File: src/rtl/spi_pkg.sv
// spi_pkg: constants and FSM state encoding shared by the SPI arbiter and the SPI master.
package spi_pkg;

  // Default payload width, matching the SPI master din port.
  localparam int unsigned SPI_WORD_W = 12;

  // Arbiter FSM states.
  typedef enum logic [1:0] {
    IDLE   = 2'd0,
    LAUNCH = 2'd1,
    WAIT   = 2'd2,
    DONE   = 2'd3
  } arb_state_e;

  // Index width needed to address n requesters (never below one bit).
  function automatic int unsigned idx_w(input int unsigned n);
    return (n > 1) ? $clog2(n) : 1;
  endfunction

endpackage

File: src/rtl/spi_rr_pick.sv
// spi_rr_pick: combinational round-robin pick, searching upward from ptr_i and wrapping at NREQ.
module spi_rr_pick
  import spi_pkg::*;
#(
  parameter int unsigned NREQ = 4,
  parameter int unsigned PW   = idx_w(NREQ)
) (
  input  logic [NREQ-1:0] req_i,
  input  logic [PW-1:0]   ptr_i,
  output logic [NREQ-1:0] gnt_c_o,
  output logic [PW-1:0]   idx_c_o,
  output logic            valid_c_o
);

  logic [31:0]   cand;
  logic [PW-1:0] cand_idx;

  // First requester at or after ptr_i, modulo NREQ.
  always_comb begin
    gnt_c_o   = '0;
    idx_c_o   = '0;
    valid_c_o = 1'b0;
    cand      = '0;
    cand_idx  = '0;
    for (int unsigned k = 0; k < NREQ; k++) begin
      cand     = (32'(ptr_i) + k) % NREQ;
      cand_idx = PW'(cand);
      if (!valid_c_o && req_i[cand_idx]) begin
        valid_c_o = 1'b1;
        idx_c_o   = cand_idx;
      end
    end
    if (valid_c_o) begin
      gnt_c_o[idx_c_o] = 1'b1;
    end
  end

endmodule

File: src/rtl/spi_arbiter.sv
// spi_arbiter: round-robin sharing of one SPI master among NREQ requesters.
// Optional watchdog on the SPI handshake is built when SPI_ARB_TIMEOUT_EN is defined.
module spi_arbiter
  import spi_pkg::*;
#(
  parameter int unsigned NREQ           = 4,
  parameter int unsigned WORD_W         = SPI_WORD_W,
  parameter int unsigned TIMEOUT_CYCLES = 1023
) (
  input  logic                   clk,
  input  logic                   rst,
  input  logic [NREQ-1:0]        req,
  input  logic [NREQ*WORD_W-1:0] data,
  output logic [NREQ-1:0]        gnt,
  output logic [NREQ-1:0]        done,
  output logic                   spi_newd,
  output logic [WORD_W-1:0]      spi_din,
  input  logic                   spi_cs,
  output logic                   busy,
  output logic                   err
);

  localparam int unsigned PW = idx_w(NREQ);

  arb_state_e        state_q, state_d;
  logic [PW-1:0]     ptr_q, ptr_d;
  logic [NREQ-1:0]   sel_q, sel_d;
  logic [NREQ-1:0]   gnt_q, gnt_d;
  logic [NREQ-1:0]   done_q, done_d;
  logic              newd_q, newd_d;
  logic [WORD_W-1:0] din_q, din_d;
  logic              busy_q, busy_d;
  logic              cs_meta_q, cs_s_q;
  logic              timeout_c;

  logic [NREQ-1:0]   pick_gnt_c;
  logic [PW-1:0]     pick_idx_c;
  logic              pick_valid_c;
  logic [WORD_W-1:0] data_w [NREQ];

  // Split the flat payload bus into per-requester words.
  for (genvar g = 0; g < NREQ; g++) begin : g_words
    assign data_w[g] = data[g*WORD_W +: WORD_W];
  end

  // Two-flop synchronizer for the SPI master chip select (idle high).
  always_ff @(posedge clk) begin
    if (rst) begin
      cs_meta_q <= 1'b1;
      cs_s_q    <= 1'b1;
    end else begin
      cs_meta_q <= spi_cs;
      cs_s_q    <= cs_meta_q;
    end
  end

  spi_rr_pick #(
    .NREQ (NREQ),
    .PW   (PW)
  ) u_pick (
    .req_i     (req),
    .ptr_i     (ptr_q),
    .gnt_c_o   (pick_gnt_c),
    .idx_c_o   (pick_idx_c),
    .valid_c_o (pick_valid_c)
  );

`ifdef SPI_ARB_TIMEOUT_EN
  localparam int unsigned CW = $clog2(TIMEOUT_CYCLES + 1);

  logic [CW-1:0] cnt_q;
  logic          err_q;

  // Watchdog: counts cycles spent in LAUNCH/WAIT, restarting on every state entry.
  always_ff @(posedge clk) begin
    if (rst) begin
      cnt_q <= '0;
    end else if ((state_d != state_q) || !((state_q == LAUNCH) || (state_q == WAIT))) begin
      cnt_q <= '0;
    end else begin
      cnt_q <= cnt_q + CW'(1);
    end
  end

  assign timeout_c = ((state_q == LAUNCH) || (state_q == WAIT)) &&
                     (cnt_q == CW'(TIMEOUT_CYCLES - 1));

  // Single-cycle error pulse on watchdog expiry.
  always_ff @(posedge clk) begin
    if (rst) begin
      err_q <= 1'b0;
    end else begin
      err_q <= timeout_c;
    end
  end

  assign err = err_q;
`else
  assign timeout_c = 1'b0;
  assign err       = 1'b0;

  // The watchdog limit only matters when the watchdog is built in.
  if (TIMEOUT_CYCLES == 0) begin : g_no_watchdog
  end
`endif

  // FSM state and registered outputs.
  always_ff @(posedge clk) begin
    if (rst) begin
      state_q <= IDLE;
      ptr_q   <= '0;
      sel_q   <= '0;
      gnt_q   <= '0;
      done_q  <= '0;
      newd_q  <= 1'b0;
      din_q   <= '0;
      busy_q  <= 1'b0;
    end else begin
      state_q <= state_d;
      ptr_q   <= ptr_d;
      sel_q   <= sel_d;
      gnt_q   <= gnt_d;
      done_q  <= done_d;
      newd_q  <= newd_d;
      din_q   <= din_d;
      busy_q  <= busy_d;
    end
  end

  // Next-state and next-output logic; outputs appear with the state they belong to.
  always_comb begin
    state_d = state_q;
    ptr_d   = ptr_q;
    sel_d   = sel_q;
    gnt_d   = '0;
    done_d  = '0;
    newd_d  = 1'b0;
    din_d   = din_q;
    busy_d  = 1'b0;

    unique case (state_q)
      IDLE: begin
        if (pick_valid_c) begin
          state_d = LAUNCH;
          gnt_d   = pick_gnt_c;
          sel_d   = pick_gnt_c;
          din_d   = data_w[pick_idx_c];
          newd_d  = 1'b1;
          ptr_d   = (pick_idx_c == PW'(NREQ - 1)) ? '0 : pick_idx_c + PW'(1);
        end
      end
      LAUNCH: begin
        if (!cs_s_q) begin
          state_d = WAIT;
        end else begin
          newd_d = 1'b1;
        end
      end
      WAIT: begin
        if (cs_s_q) begin
          state_d = DONE;
          done_d  = sel_q;
        end
      end
      DONE: begin
        state_d = IDLE;
      end
      default: begin
        state_d = IDLE;
      end
    endcase

    // Watchdog abort: only when the handshake made no progress this cycle.
    if (timeout_c && (state_d == state_q)) begin
      state_d = IDLE;
      newd_d  = 1'b0;
    end

    busy_d = (state_d != IDLE);
  end

  assign gnt      = gnt_q;
  assign done     = done_q;
  assign spi_newd = newd_q;
  assign spi_din  = din_q;
  assign busy     = busy_q;

endmodule
File: config.mk
export PLATFORM = asap7
export DESIGN_NAME = spi_arbiter
export DESIGN_NICKNAME = d
export VERILOG_FILES = /design/src/rtl/spi_pkg.sv /design/src/rtl/spi_rr_pick.sv /design/src/rtl/spi_arbiter.sv
export SDC_FILE = /design/constraint.sdc
export NUM_CORES = 1
export LEC_CHECK = 0
export BUFFER_PORTS_ARGS = -buffer_cell BUFx2_ASAP7_75t_R
export CORE_MARGIN = 1
export CORE_UTILIZATION = 45
export CORNER = TC
export DETAILED_ROUTE_END_ITERATION = 10
export GPL_ROUTABILITY_DRIVEN = 0
export HOLD_SLACK_MARGIN = 6.0
export PLACE_DENSITY = 0.72
export SLEW_MARGIN = 10
export SYNTH_ARGS = -nofsm -noshare
export SYNTH_HDL_FRONTEND = slang
export SYNTH_HIERARCHICAL = 1
export SYNTH_MINIMUM_KEEP_SIZE = 0
export SYNTH_SLANG_ARGS = --single-unit
File: constraint.sdc
# times in ps, capacitances in fF
create_clock -name clk -period 420 [get_ports clk]
set_input_delay 63 -clock clk [delete_from_list [all_inputs] [get_ports clk]]
set_output_delay 63 -clock clk [all_outputs]
set_load 5 [all_outputs]
==> metrics.log, run 1 <==
INFO  metric post-route-period-util = 0.823
INFO  metric share_of_the_synthesized_area_in_the_top_cell_type = 0.329
INFO  metric grt_pass1_vias = 2018
INFO  metric endpoint_kind = register
INFO  metric min-delay-path-class = in -> reg
INFO  metric ys_types = 30
INFO  metric final_hold_viol_count = 0
INFO  metric worstMarginPinSlew = 174 ps
INFO  metric setup_skew = between 4 and 5 ps
INFO  metric netlist.top_cell.by_area = DFFHQNx1
INFO  metric synth_seq_area_share = 0.329
INFO  metric synth.yosys.warnings = 33
INFO  metric nNetsFinal = 331
INFO  metric cts-htree-levels = 2
INFO  metric areaGrowthSynthToFinish = 25.1%
INFO  metric area_enclosed_by_the_die_boundary = between 90 and 100 sq um
INFO  metric crit_buf_inv = 3
INFO  metric max-clock-path-buffers = 2
INFO  metric finalWorstPathRequiredPeriod = about 350 ps
INFO  metric fp.dieW = 9.94 um
INFO  metric grt_use_total = 0.0685
INFO  metric start_kind = register
INFO  metric layout-drive-gt1-share = 0.628
INFO  metric route.final.wire_length = 536 um
INFO  metric drt_pass1_iterations = 3
INFO  metric grt_first_pass_wirelength = 857 um
INFO  metric io-pin-count = 78
INFO  metric place_worst_setup_slack = 80.6 ps
INFO  metric critPathMaxFanout = 25
INFO  metric timing.critical_path.slowest_stage_cell = DFFHQNx1
INFO  metric finalSetupViolCount = 0
INFO  metric synth-seq-cells = 32
INFO  metric clock_tree_from_tritoncts = done
INFO  metric maxClockFrequency = around 2900 MHz
INFO  metric timing.final.max_slew_violations = 0
INFO  metric cts_made_buffers = 5
INFO  metric grt_overflow_total = 0
INFO  metric row_count = 29
INFO  metric drt_drc_violations_left = 0
INFO  metric syn_area_per_cell = 0.138 sq um
INFO  metric diodes = 0
INFO  metric post-cts-setup-buffer-count = 0
INFO  metric worst-endpoint-arrival = 385 ps
INFO  metric grt_max_degree = 26
INFO  metric synth.area.top_cells = DFFHQNx1 33%, AO211x2 20%, AND2x2 9.9%
INFO  metric grt_setup_unrepaired = no
INFO  metric dpl.cell_count = 327
INFO  metric numPortBuffers = 76
INFO  metric layoutNonFillerInstCount = 335
INFO  metric power_leakage = 28.5 nW
INFO  metric worst-endpoint-required = 459 ps
INFO  metric num_vias = 2011
INFO  metric clkSinkCount = 32
INFO  metric detail_route.wl_per_cell = between 1.5 and 2 um
INFO  metric worst_setup_hold_path_clk_slew = 34 ps
INFO  metric detailed_place_hpwl = between 400 and 500 um
INFO  metric vias_per_cell = 6.00
INFO  metric post_synth_instance_area = 28.4 sq um
INFO  metric worst-setup-path-type = reg -> reg
INFO  metric synth.net_count = 261
INFO  metric max-vdd-ir-drop = 3270 uV
INFO  metric start_util = 0.460
INFO  metric fin_ws = 74.4 ps
INFO  metric outcome = completed
INFO  metric reg2reg_depth = 9
INFO  metric drt.antenna.violating_nets = 0
INFO  metric post_cts_resized = 0
INFO  metric worst_path_largest_cell_delay = between 60 and 70 ps
INFO  metric power.density_cell_area = 8670 nW/um^2
INFO  metric clk_root_buffer_cell = BUFx2
INFO  metric fin_setup_tns = 0 ps
INFO  metric timing.critical_path.cells = INVx1 -> INVx5 -> OR3x1 -> OA211x2 -> AOI21x1 -> BUFx3 -> AND2x2 -> AO211x2 -> AO33x2
INFO  metric synth_cells = between 200 and 250
INFO  metric die_height = about 9.9 um
INFO  metric maxSlewHeadroom = 0.455
INFO  metric timing.max_cap.violations = 0
INFO  metric floorplan.core_area = ~62 sq um
INFO  metric holdBufCountCts = 0
INFO  metric min_delay_path_depth = 2
INFO  metric worst-path-stages = 9
INFO  metric drt_first_iter_violations = 42
INFO  metric crit_family = compound AO/OA/AOI/OAI gates
INFO  metric fill_cells = 330
INFO  metric clk-insertion-delay-late = 52 ps
cells by family after synthesis:
logic type / share of synthesized area
AO/OA/AOI/OAI: 0.373
XOR/XNOR: 0.00565
other: 0.00154
buffers and inverters: 0.108
flip-flops: 0.329
AND/OR/NAND/NOR: 0.183
flip-flops by register name (all words and copies together) (netlist names), 2 cells and up:
register  cells
spi_din      12
sel_q         4
gnt           4
ptr_q         2
done          4
state_q       2
routing by layer:
| layer | vias to the layer above | routed length (um) | global-route usage |
|---|---|---|---|
| M3 | 122 | 229 | 0.121 |
| M5 | 0 | 41 | 0.0436 |
| M6 | 0 | 0 | 0 |
| M4 | 39 | 76 | 0.0509 |
| M7 | - | 0 | 0 |
| M1 | 853 | - | - |
| M2 | 997 | 188 | 0.126 |
final timing paths:
check / to / slack [ps] / start
worst max-delay path: spi_din[10] / 74 / ptr_q[0]
worst min-delay path: cs_meta_q / 28 / spi_cs
worst max register to register: spi_din[10] / 74 / ptr_q[0]
worst min register to register: cs_s_q / 46 / cs_meta_q
power breakdown:
part           internal (mW)  total [mW]  leakage (nW)  switching (mW)
combinational         0.0564       0.118          19.9          0.0611
clock                 0.0466      0.0801          1.44          0.0335
sequential             0.105       0.110          7.18         0.00439
layout by cell type (no fill, tap or decap), types with 2 or more instances in the layout:
master    count
AND2x2       32
AND3x1        3
AO211x2      24
AO21x1        9
AO32x1        2
AO33x2       12
AOI21x1       4
BUFx2        81
BUFx3         3
DFFHQNx1     32
INVx1        33
NAND2x1       7
NOR2x1        7
OA211x2       6
OA21x2        5
cells in the mapped netlist:
| cell | number |
|---|---|
| AND2x2 | 32 |
| AND2x4 | 1 |
| AND3x1 | 3 |
| AND3x4 | 1 |
| AO211x2 | 24 |
| AO21x1 | 9 |
| AO221x1 | 1 |
| AO32x1 | 2 |
| AO33x2 | 12 |
| AOI211x1 | 1 |
| AOI21x1 | 4 |
| BUFx2 | 8 |
| BUFx3 | 5 |
| BUFx6f | 3 |
| DFFHQNx1 | 32 |
| INVx1 | 33 |
| INVx2 | 1 |
| INVx5 | 1 |
| NAND2x1 | 7 |
| NAND3x1 | 1 |
| NOR2x1 | 7 |
| OA211x2 | 6 |
| OA21x2 | 5 |
| OA31x2 | 1 |
| OR2x2 | 1 |
| OR3x1 | 1 |
| OR4x1 | 1 |
| OR4x2 | 1 |
| TIELOx1 | 1 |
| XOR2x2 | 1 |
layout make-up:
class / count / area (sq um) / area share
Tap cell: 58 / 1.69 / 0.0477
Clock inverter: 1 / 0.0729 / 0.00205
Sequential cell: 32 / 9.33 / 0.263
Inverter: 35 / 1.60 / 0.0452
Clock buffer: 7 / 1.01 / 0.0283
Tie cell: 1 / 0.0437 / 0.00123
Multi-Input combinational cell: 122 / 15.9 / 0.449
Timing Repair Buffer: 79 / 5.80 / 0.164
metrics by stage:
| stage | utilization | power [mW] | instance area, sq um | hold slack (ps) |
|---|---|---|---|---|
| final | 0.575 | 0.308 | 35.5 | 28.1 |
| after global routing | 0.575 | 0.316 | 35.5 | 25.8 |
| after CTS | 0.575 | 0.308 | 35.5 | 28.2 |
| after detailed placement | 0.557 | 0.232 | 34.4 | 46.8 |
| after global placement | 0.557 | 0.231 | 34.4 | 46.8 |
| after floorplan | - | 0.212 | 28.4 | 45.7 |
Power figures use the tool's default switching activity.
==> run 2, diff against run 1 <==
- ABC_AREA: default -> 1
- PLACE_DENSITY: 0.72 -> 0.7
- clock period: 420 -> 350 ps (I/O delays scaled with it)
==> run 2 against run 1 <==
Compared with the run above:
- maximum frequency fell by 0.77%
- via count rose by 25%
- worst hold slack got worse by 11 ps
- count of clock-buffer cells in the layout did not move
- sequential cell count did not move
- register-to-register slack got worse by 73 ps
- critical path type unchanged
- critical endpoint is now spi_din[11]
- largest cell class unchanged
- largest power group unchanged
- highest routed layer unchanged
==> metrics.log, run 2 <==
INFO  metric grt_first_pass_wirelength = 1050 um (+22%)
INFO  metric place_worst_setup_slack = -12.9 ps (-93.5 ps)
INFO  metric maxSlewHeadroom = 0.694 (+0.240)
INFO  metric layoutNonFillerInstCount = 462 (+38%)
INFO  metric clkSinkCount = 32 (unchanged)
INFO  metric ff2ff_setup_slack = 2 ps (-73 ps)
INFO  metric finalWorstPathRequiredPeriod = 348 ps (+2.67 ps)
INFO  metric timing.final.max_slew_violations = 0 (unchanged)
INFO  metric clock_tree_from_tritoncts = done
INFO  metric finalSetupViolCount = 0 (unchanged)
INFO  metric setup_skew = 4.70 ps (+0.258 ps)
INFO  metric internal_power = 0.522 mW (+150%)
INFO  metric finalHoldWorstSlack = 17.3 ps (-10.8 ps)
INFO  metric synth.area.top_cells = DFFHQNx1 27%, NAND2x1 12%, OAI21x1 11%
INFO  metric fin_ws = 1.76 ps (-72.7 ps)
INFO  metric areaGrowthSynthToFinish = 32.2%
INFO  metric max-clock-path-buffers = 2 (unchanged)
INFO  metric nNetsFinal = 452 (+37%)
INFO  metric grt_max_degree = 15 (-42%)
INFO  metric synth.cells.most_frequent = 46 x INVx1, 46 x NAND2x1, 40 x NOR2x1
INFO  metric combinational_cell_fraction_of_total_power = 0.714 (+0.332)
INFO  metric reg2reg_depth = 15 (+6)
INFO  metric worst-setup-path-type = reg -> reg
INFO  metric leading_cell_type_in_the_layout_fill_and_taps_excluded = BUFx2
INFO  metric hold_end = cs_meta_q
INFO  metric start_util = 0.460 (+0.000832)
INFO  metric power.density_cell_area = 22600 nW/um^2 (+160%)
INFO  metric fin_setup_tns = 0 ps (unchanged)
INFO  metric synth_cells = 291 (+41%)
INFO  metric yosys_most_used_dff = DFFHQNx1
INFO  metric net-switching-power = 0.516 mW (+420%)
INFO  metric clk-insertion-delay-late = 52 ps (about the same)
INFO  metric power.share.switching = 0.497 (+0.175)
INFO  metric ys_types = 27 (-10%)
INFO  metric final_design_area_no_fill = 46.0 sq um (+30%)
INFO  metric largest_register_ff_count = 12 (unchanged)
INFO  metric timing.max_cap.violations = 0 (unchanged)
INFO  metric layout.core_utilization = 0.609 (+0.0337)
INFO  metric clk_root_buffer_cell = BUFx2
INFO  metric source_of_the_worst_register_to_register_timing_path = ptr_q[0]
INFO  metric route.final.wire_length = 617 um (+15%)
INFO  metric grt_overflow_total = 0 (unchanged)
INFO  metric power_leakage = 39.9 nW (+40%)
INFO  metric synthArstFlopShare = 0 (unchanged)
INFO  metric holdBufCountCts = 0 (unchanged)
INFO  metric synth.yosys.warnings = 33 (unchanged)
INFO  metric detail_route.wl_per_cell = 1.34 um (-17%)
INFO  metric grt_setup_unrepaired = yes
INFO  metric num_vias = 2506 (+25%)
INFO  metric max-vdd-ir-drop = 6940 uV (+110%)
INFO  metric drt.antenna.violating_nets = 0 (unchanged)
INFO  metric cts-htree-levels = 2 (unchanged)
INFO  metric outcome = completed
INFO  metric cts_made_buffers = 5 (unchanged)
INFO  metric drt_drc_violations_left = 0 (unchanged)
INFO  metric floorplan.core_area = 75.6 sq um (+22%)
INFO  metric post-route-period-util = 0.995 (+0.172)
INFO  metric final_hold_viol_count = 0 (unchanged)
INFO  metric worstMarginPinSlew = 97.8 ps (-76.7 ps)
INFO  metric layout-drive-gt1-share = 0.450 (-0.178)
INFO  metric share_of_the_synthesized_area_in_the_top_cell_type = 0.268 (-0.0608)
INFO  metric regToRegEndpoint = spi_din[11]
INFO  metric maxClockFrequency = 2870 MHz (-0.77%)
INFO  metric diodes = 0 (unchanged)
INFO  metric timing.hold.worst.start = spi_cs
INFO  metric endpoint_kind = register
INFO  metric detailed_place_hpwl = 495 um (+23%)
INFO  metric worst_setup_hold_path_clk_slew = 34 ps (about the same)
INFO  metric synth-seq-cells = 32 (unchanged)
INFO  metric start_kind = register
INFO  metric grt_pass1_vias = 2569 (+27%)
INFO  metric layout_common_cells = 81 x BUFx2, 44 x NAND2x1, 43 x INVx1
INFO  metric syn_area_per_cell = 0.120 sq um (-13%)
INFO  metric grt_use_total = 0.0702 (+0.00170)
INFO  metric synth_seq_area_share = 0.268 (-0.0608)
INFO  metric worst-endpoint-arrival = 389 ps (+4 ps)
INFO  metric die_height = 10.8 um (+8.6%)
INFO  metric synth.net_count = 346 (+33%)
INFO  metric fp.dieW = 10.8 um (+8.6%)
INFO  metric post_synth_instance_area = 34.8 sq um (+23%)
INFO  metric critPathMaxFanout = 6 (-76%)
INFO  metric worst-endpoint-required = 390 ps (-69 ps)
INFO  metric drt_pass1_iterations = 2 (-1)
INFO  metric place_area = 43.0 sq um (+25%)
INFO  metric min_delay_path_depth = 2 (unchanged)
INFO  metric power.sequential.fraction = 0.194 (-0.163)
INFO  metric dpl.cell_count = 440 (+35%)
INFO  metric row_count = 32 (+10%)
INFO  metric min-delay-path-class = in -> reg
INFO  metric io-pin-count = 78 (unchanged)
INFO  metric drt_first_iter_violations = 7 (-83%)
INFO  metric total_power = 1.04 mW (+240%)
INFO  metric netlist.top_cell.by_area = DFFHQNx1
INFO  metric power.clock.fraction = 0.092 (-0.168)
INFO  metric area_enclosed_by_the_die_boundary = 117 sq um (+18%)
INFO  metric numPortBuffers = 76 (unchanged)
INFO  metric vias_per_cell = 5.42 (-9.6%)
[run 2: layout make-up]
type | instances | area [sq um]
multi-input combinational | 195 | 21.7
inverter | 49 | 2.33
tap | 64 | 1.87
timing repair buffer | 109 | 9.30
tie | 1 | 0.0437
clock buffer | 7 | 1.01
timing repair inverter | 4 | 0.365
sequential | 32 | 9.33
fill | 416 | 29.6
clock inverter | 1 | 0.0729
[run 2: layer usage]
layer,track usage,vias up,routed length [um]
M1,-,1085,-
M5,0.0359,0,42
M3,0.143,111,294
M4,0.0264,46,50
M7,0,-,0
M6,0,0,0
M2,0.138,1264,229
[run 2: logic make-up (layout without fill, tap and decap cells)]
kind of cell,count (synthesis),after routing,share of synthesized area
AOI/OAI and AO/OA,54,54,0.183
xor gates and xnor gates,4,4,0.0184
and+or+nand+nor,137,137,0.415
DFF,32,32,0.268
other,1,1,0.00126
buffers and inverters,63,170,0.114
[run 2: repair_timing]
item,4_1_cts,5_1_grt
setup endpoints to repair,17,17
pin swaps,4,8
endpoints found under the hold margin,0,0
gates resized for setup,9,9
gates cloned,4,1
setup buffers,5,4
[run 2: power groups by stage]
stage	Sequential, mW	Combinational (mW)	Clock (mW)
after floorplan	0.206	0.600	0
after global placement	0.207	0.665	0
after detailed placement	0.207	0.670	0
after CTS	0.202	0.719	0.0972
after global routing	0.203	0.775	0.101
final	0.202	0.741	0.0957
[run 2: worst max-delay path by stage]
stage               cells after the start  slack [ps]          end     start
global placement                       13          -7     ptr_q[1]  ptr_q[0]
global route                           15         -11  spi_din[10]  ptr_q[0]
detailed placement                     13         -13   spi_din[8]  ptr_q[0]
floorplan                              15         -14  spi_din[10]  ptr_q[1]
CTS                                    14        -0.1   spi_din[8]  ptr_q[0]
finish                                 15           2  spi_din[11]  ptr_q[0]
[run 2: critical path, stage by stage, from the launching register on]
cell and delay [ps]:
DFFHQNx1 71, INVx3 24, BUFx6f 21, NOR2x2 12
NOR2x2 16, NAND2x2 12, NAND2x2 16, NOR2x1 16
NOR2x1 18, AOI21x1 25, BUFx3 34, INVx6 15
NAND2x1 11, AOI21x1 14, OAI21x1 15, NAND2x2 12
==> run 3, diff against run 2 <==
- ABC_AREA: 1 -> 0
- PLACE_DENSITY: 0.7 -> 0.72
==> run 3 against run 2 <==
Compared with the run above:
- sequential cell count unchanged
- critical path depth down 6
- total power is 64% lower
- largest power group unchanged
- critical path type unchanged
==> metrics.log, run 3 (synthesized netlist as in run 1, its figures left out) <==
INFO  metric areaGrowthSynthToFinish = 26.9%
INFO  metric worst-setup-path-type = reg -> reg
INFO  metric maxClockFrequency = 3110 MHz (+8.2%)
INFO  metric fp.dieW = 9.94 um (-7.9%)
INFO  metric clk-insertion-delay-late = 51 ps (about the same)
INFO  metric dpl.cell_count = 333 (-24%)
INFO  metric critPathMaxFanout = 13 (+7)
INFO  metric floorplan.core_area = 61.7 sq um (-18%)
INFO  metric timing.critical_path.cells = INVx1 -> INVx5 -> OR3x1 -> OA211x2 -> AOI21x1 -> BUFx3 -> AND2x2 -> AO211x2 -> AO33x2
INFO  metric timing.critical_path.slowest_stage_cell = DFFHQNx1
INFO  metric layout.core_utilization = 0.583 (-0.0252)
INFO  metric route.final.wire_length = 528 um (-14%)
INFO  metric drt_pass1_iterations = 4 (+2)
INFO  metric source_of_the_worst_register_to_register_timing_path = ptr_q[0]
INFO  metric place_worst_setup_slack = 30.1 ps (+43.0 ps)
INFO  metric start_util = 0.460 (-0.000832)
INFO  metric layout_common_cells = 81 x BUFx2, 33 x INVx1, 32 x AND2x2, 32 x DFFHQNx1, 24 x AO211x2
INFO  metric fin_setup_tns = 0 ps (unchanged)
INFO  metric detailed_place_hpwl = 418 um (-16%)
INFO  metric grt_first_pass_wirelength = 846 um (-19%)
INFO  metric worst-endpoint-required = 389 ps (about the same)
INFO  metric numPortBuffers = 76 (unchanged)
INFO  metric grt_use_total = 0.0664 (-0.00380)
INFO  metric final_hold_viol_count = 0 (unchanged)
INFO  metric holdBufCountCts = 0 (unchanged)
INFO  metric setup_skew = 3.52 ps (-1.18 ps)
INFO  metric clock_tree_from_tritoncts = done
INFO  metric area_enclosed_by_the_die_boundary = 98.8 sq um (-15%)
INFO  metric outcome = completed
INFO  metric total_power = 0.373 mW (-64%)
INFO  metric cts-htree-levels = 2 (unchanged)
INFO  metric row_count = 29 (-9.4%)
INFO  metric power.density_cell_area = 10400 nW/um^2 (-54%)
INFO  metric clk_root_buffer_cell = BUFx2
INFO  metric net-switching-power = 0.119 mW (-77%)
INFO  metric detail_route.wl_per_cell = 1.55 um (+16%)
INFO  metric fin_ws = 28.1 ps (+26.4 ps)
INFO  metric grt_pass1_vias = 1962 (-24%)
INFO  metric finalWorstPathRequiredPeriod = 322 ps (-26.4 ps)
INFO  metric clkSinkCount = 32 (unchanged)
INFO  metric start_kind = register
INFO  metric fill_cells = 323 (-22%)
INFO  metric power.clock.fraction = 0.254 (+0.162)
INFO  metric largest_register_ff_count = 12 (unchanged)
INFO  metric power.share.switching = 0.319 (-0.179)
INFO  metric internal_power = 0.254 mW (-51%)
INFO  metric power_leakage = 29.2 nW (-27%)
INFO  metric timing.max_cap.violations = 0 (unchanged)
INFO  metric power.sequential.fraction = 0.353 (+0.159)
INFO  metric post-cts-setup-buffer-count = 0 (-5)
INFO  metric nNetsFinal = 337 (-25%)
INFO  metric diodes = 0 (unchanged)
INFO  metric die_height = 9.94 um (-7.9%)
INFO  metric timing.hold.worst.start = spi_cs
INFO  metric worstMarginPinSlew = 125 ps (+27.3 ps)
INFO  metric grt_max_degree = 24 (+9)
INFO  metric drt.antenna.violating_nets = 0 (unchanged)
INFO  metric max-clock-path-buffers = 2 (unchanged)
INFO  metric finalSetupViolCount = 0 (unchanged)
INFO  metric num_vias = 2051 (-18%)
INFO  metric leading_cell_type_in_the_layout_fill_and_taps_excluded = BUFx2
INFO  metric grt_overflow_total = 0 (unchanged)
INFO  metric endpoint_kind = register
INFO  metric worst_path_largest_cell_delay = 61 ps (-11 ps)
INFO  metric grt_setup_unrepaired = no
INFO  metric layout-drive-gt1-share = 0.636 (+0.186)
INFO  metric worst-endpoint-arrival = 361 ps (-27 ps)
INFO  metric layoutNonFillerInstCount = 341 (-26%)
INFO  metric drt_drc_violations_left = 0 (unchanged)
INFO  metric combinational_cell_fraction_of_total_power = 0.393 (-0.321)
INFO  metric io-pin-count = 78 (unchanged)
INFO  metric max-vdd-ir-drop = 2400 uV (-65%)
INFO  metric timing.final.max_slew_violations = 0 (unchanged)
INFO  metric setup.worst_path.start = ptr_q[0]
INFO  metric min-delay-path-class = in -> reg
INFO  metric post-route-period-util = 0.920 (-0.0753)
INFO  metric drt_first_iter_violations = 38 (+31)
INFO  metric vias_per_cell = 6.01 (+11%)
INFO  metric post_cts_resized = 0 (-9)
INFO  metric worst_setup_hold_path_clk_slew = 32 ps (-2 ps)
INFO  metric cts_made_buffers = 5 (unchanged)
INFO  metric maxSlewHeadroom = 0.609 (-0.0852)
==> run 3: through the flow <==
| step | hold WS [ps] | cell area [sq um] |
|---|---|---|
| floorplan | 45.7 | 28.4 |
| global placement | 46.9 | 34.9 |
| detailed placement | 46.4 | 34.9 |
| CTS | 17.9 | 36.0 |
| global route | 15.1 | 36.0 |
| finish | 19.1 | 36.0 |
==> run 3: final cells by class <==
| type | instances | area (sq um) | area share |
|---|---|---|---|
| clock inverter | 1 | 0.0729 | 0.00202 |
| tap | 58 | 1.69 | 0.0470 |
| sequential | 32 | 9.33 | 0.259 |
| clock buffer | 7 | 1.01 | 0.0279 |
| multi-input combinational | 122 | 15.9 | 0.443 |
| tie | 1 | 0.0437 | 0.00121 |
| inverter | 35 | 1.60 | 0.0445 |
| timing repair buffer | 85 | 6.33 | 0.176 |
==> run 3: worst paths after layout <==
check | cells past startpoint | to | slack [ps]
max | 9 | spi_din[3] | 28
min reg2reg | 1 | cs_s_q | 46
min | 2 | cs_meta_q | 19
max reg2reg | 9 | spi_din[3] | 28
==> run 3: power by group through the flow <==
stage	clock, mW	sequential [mW]	combinational (mW)
after floorplan	0	0.136	0.118
after global placement	0	0.137	0.147
after detailed placement	0	0.137	0.147
after CTS	0.0954	0.132	0.147
after global routing	0.0987	0.132	0.153
final	0.0947	0.132	0.147
==> run 3: worst max-delay path, delay by kind of cell (launching register included) <==
kind / cells / cell delay, ps
AOI/OAI and AO/OA: 4 / 115
DFF: 1 / 61
buffers and inverters: 3 / 78
and+or+nand+nor: 2 / 53
==> run 3: metal layers <==
metal,GRT usage,part of all wire,vias to the layer above,routed length (um)
M2,0.134,0.34,988,182
M1,-,-,865,-
M4,0.0500,0.17,36,89
M3,0.110,0.41,162,219
M5,0.0384,0.068,0,36
M6,0,0,0,0
M7,0,0,-,0
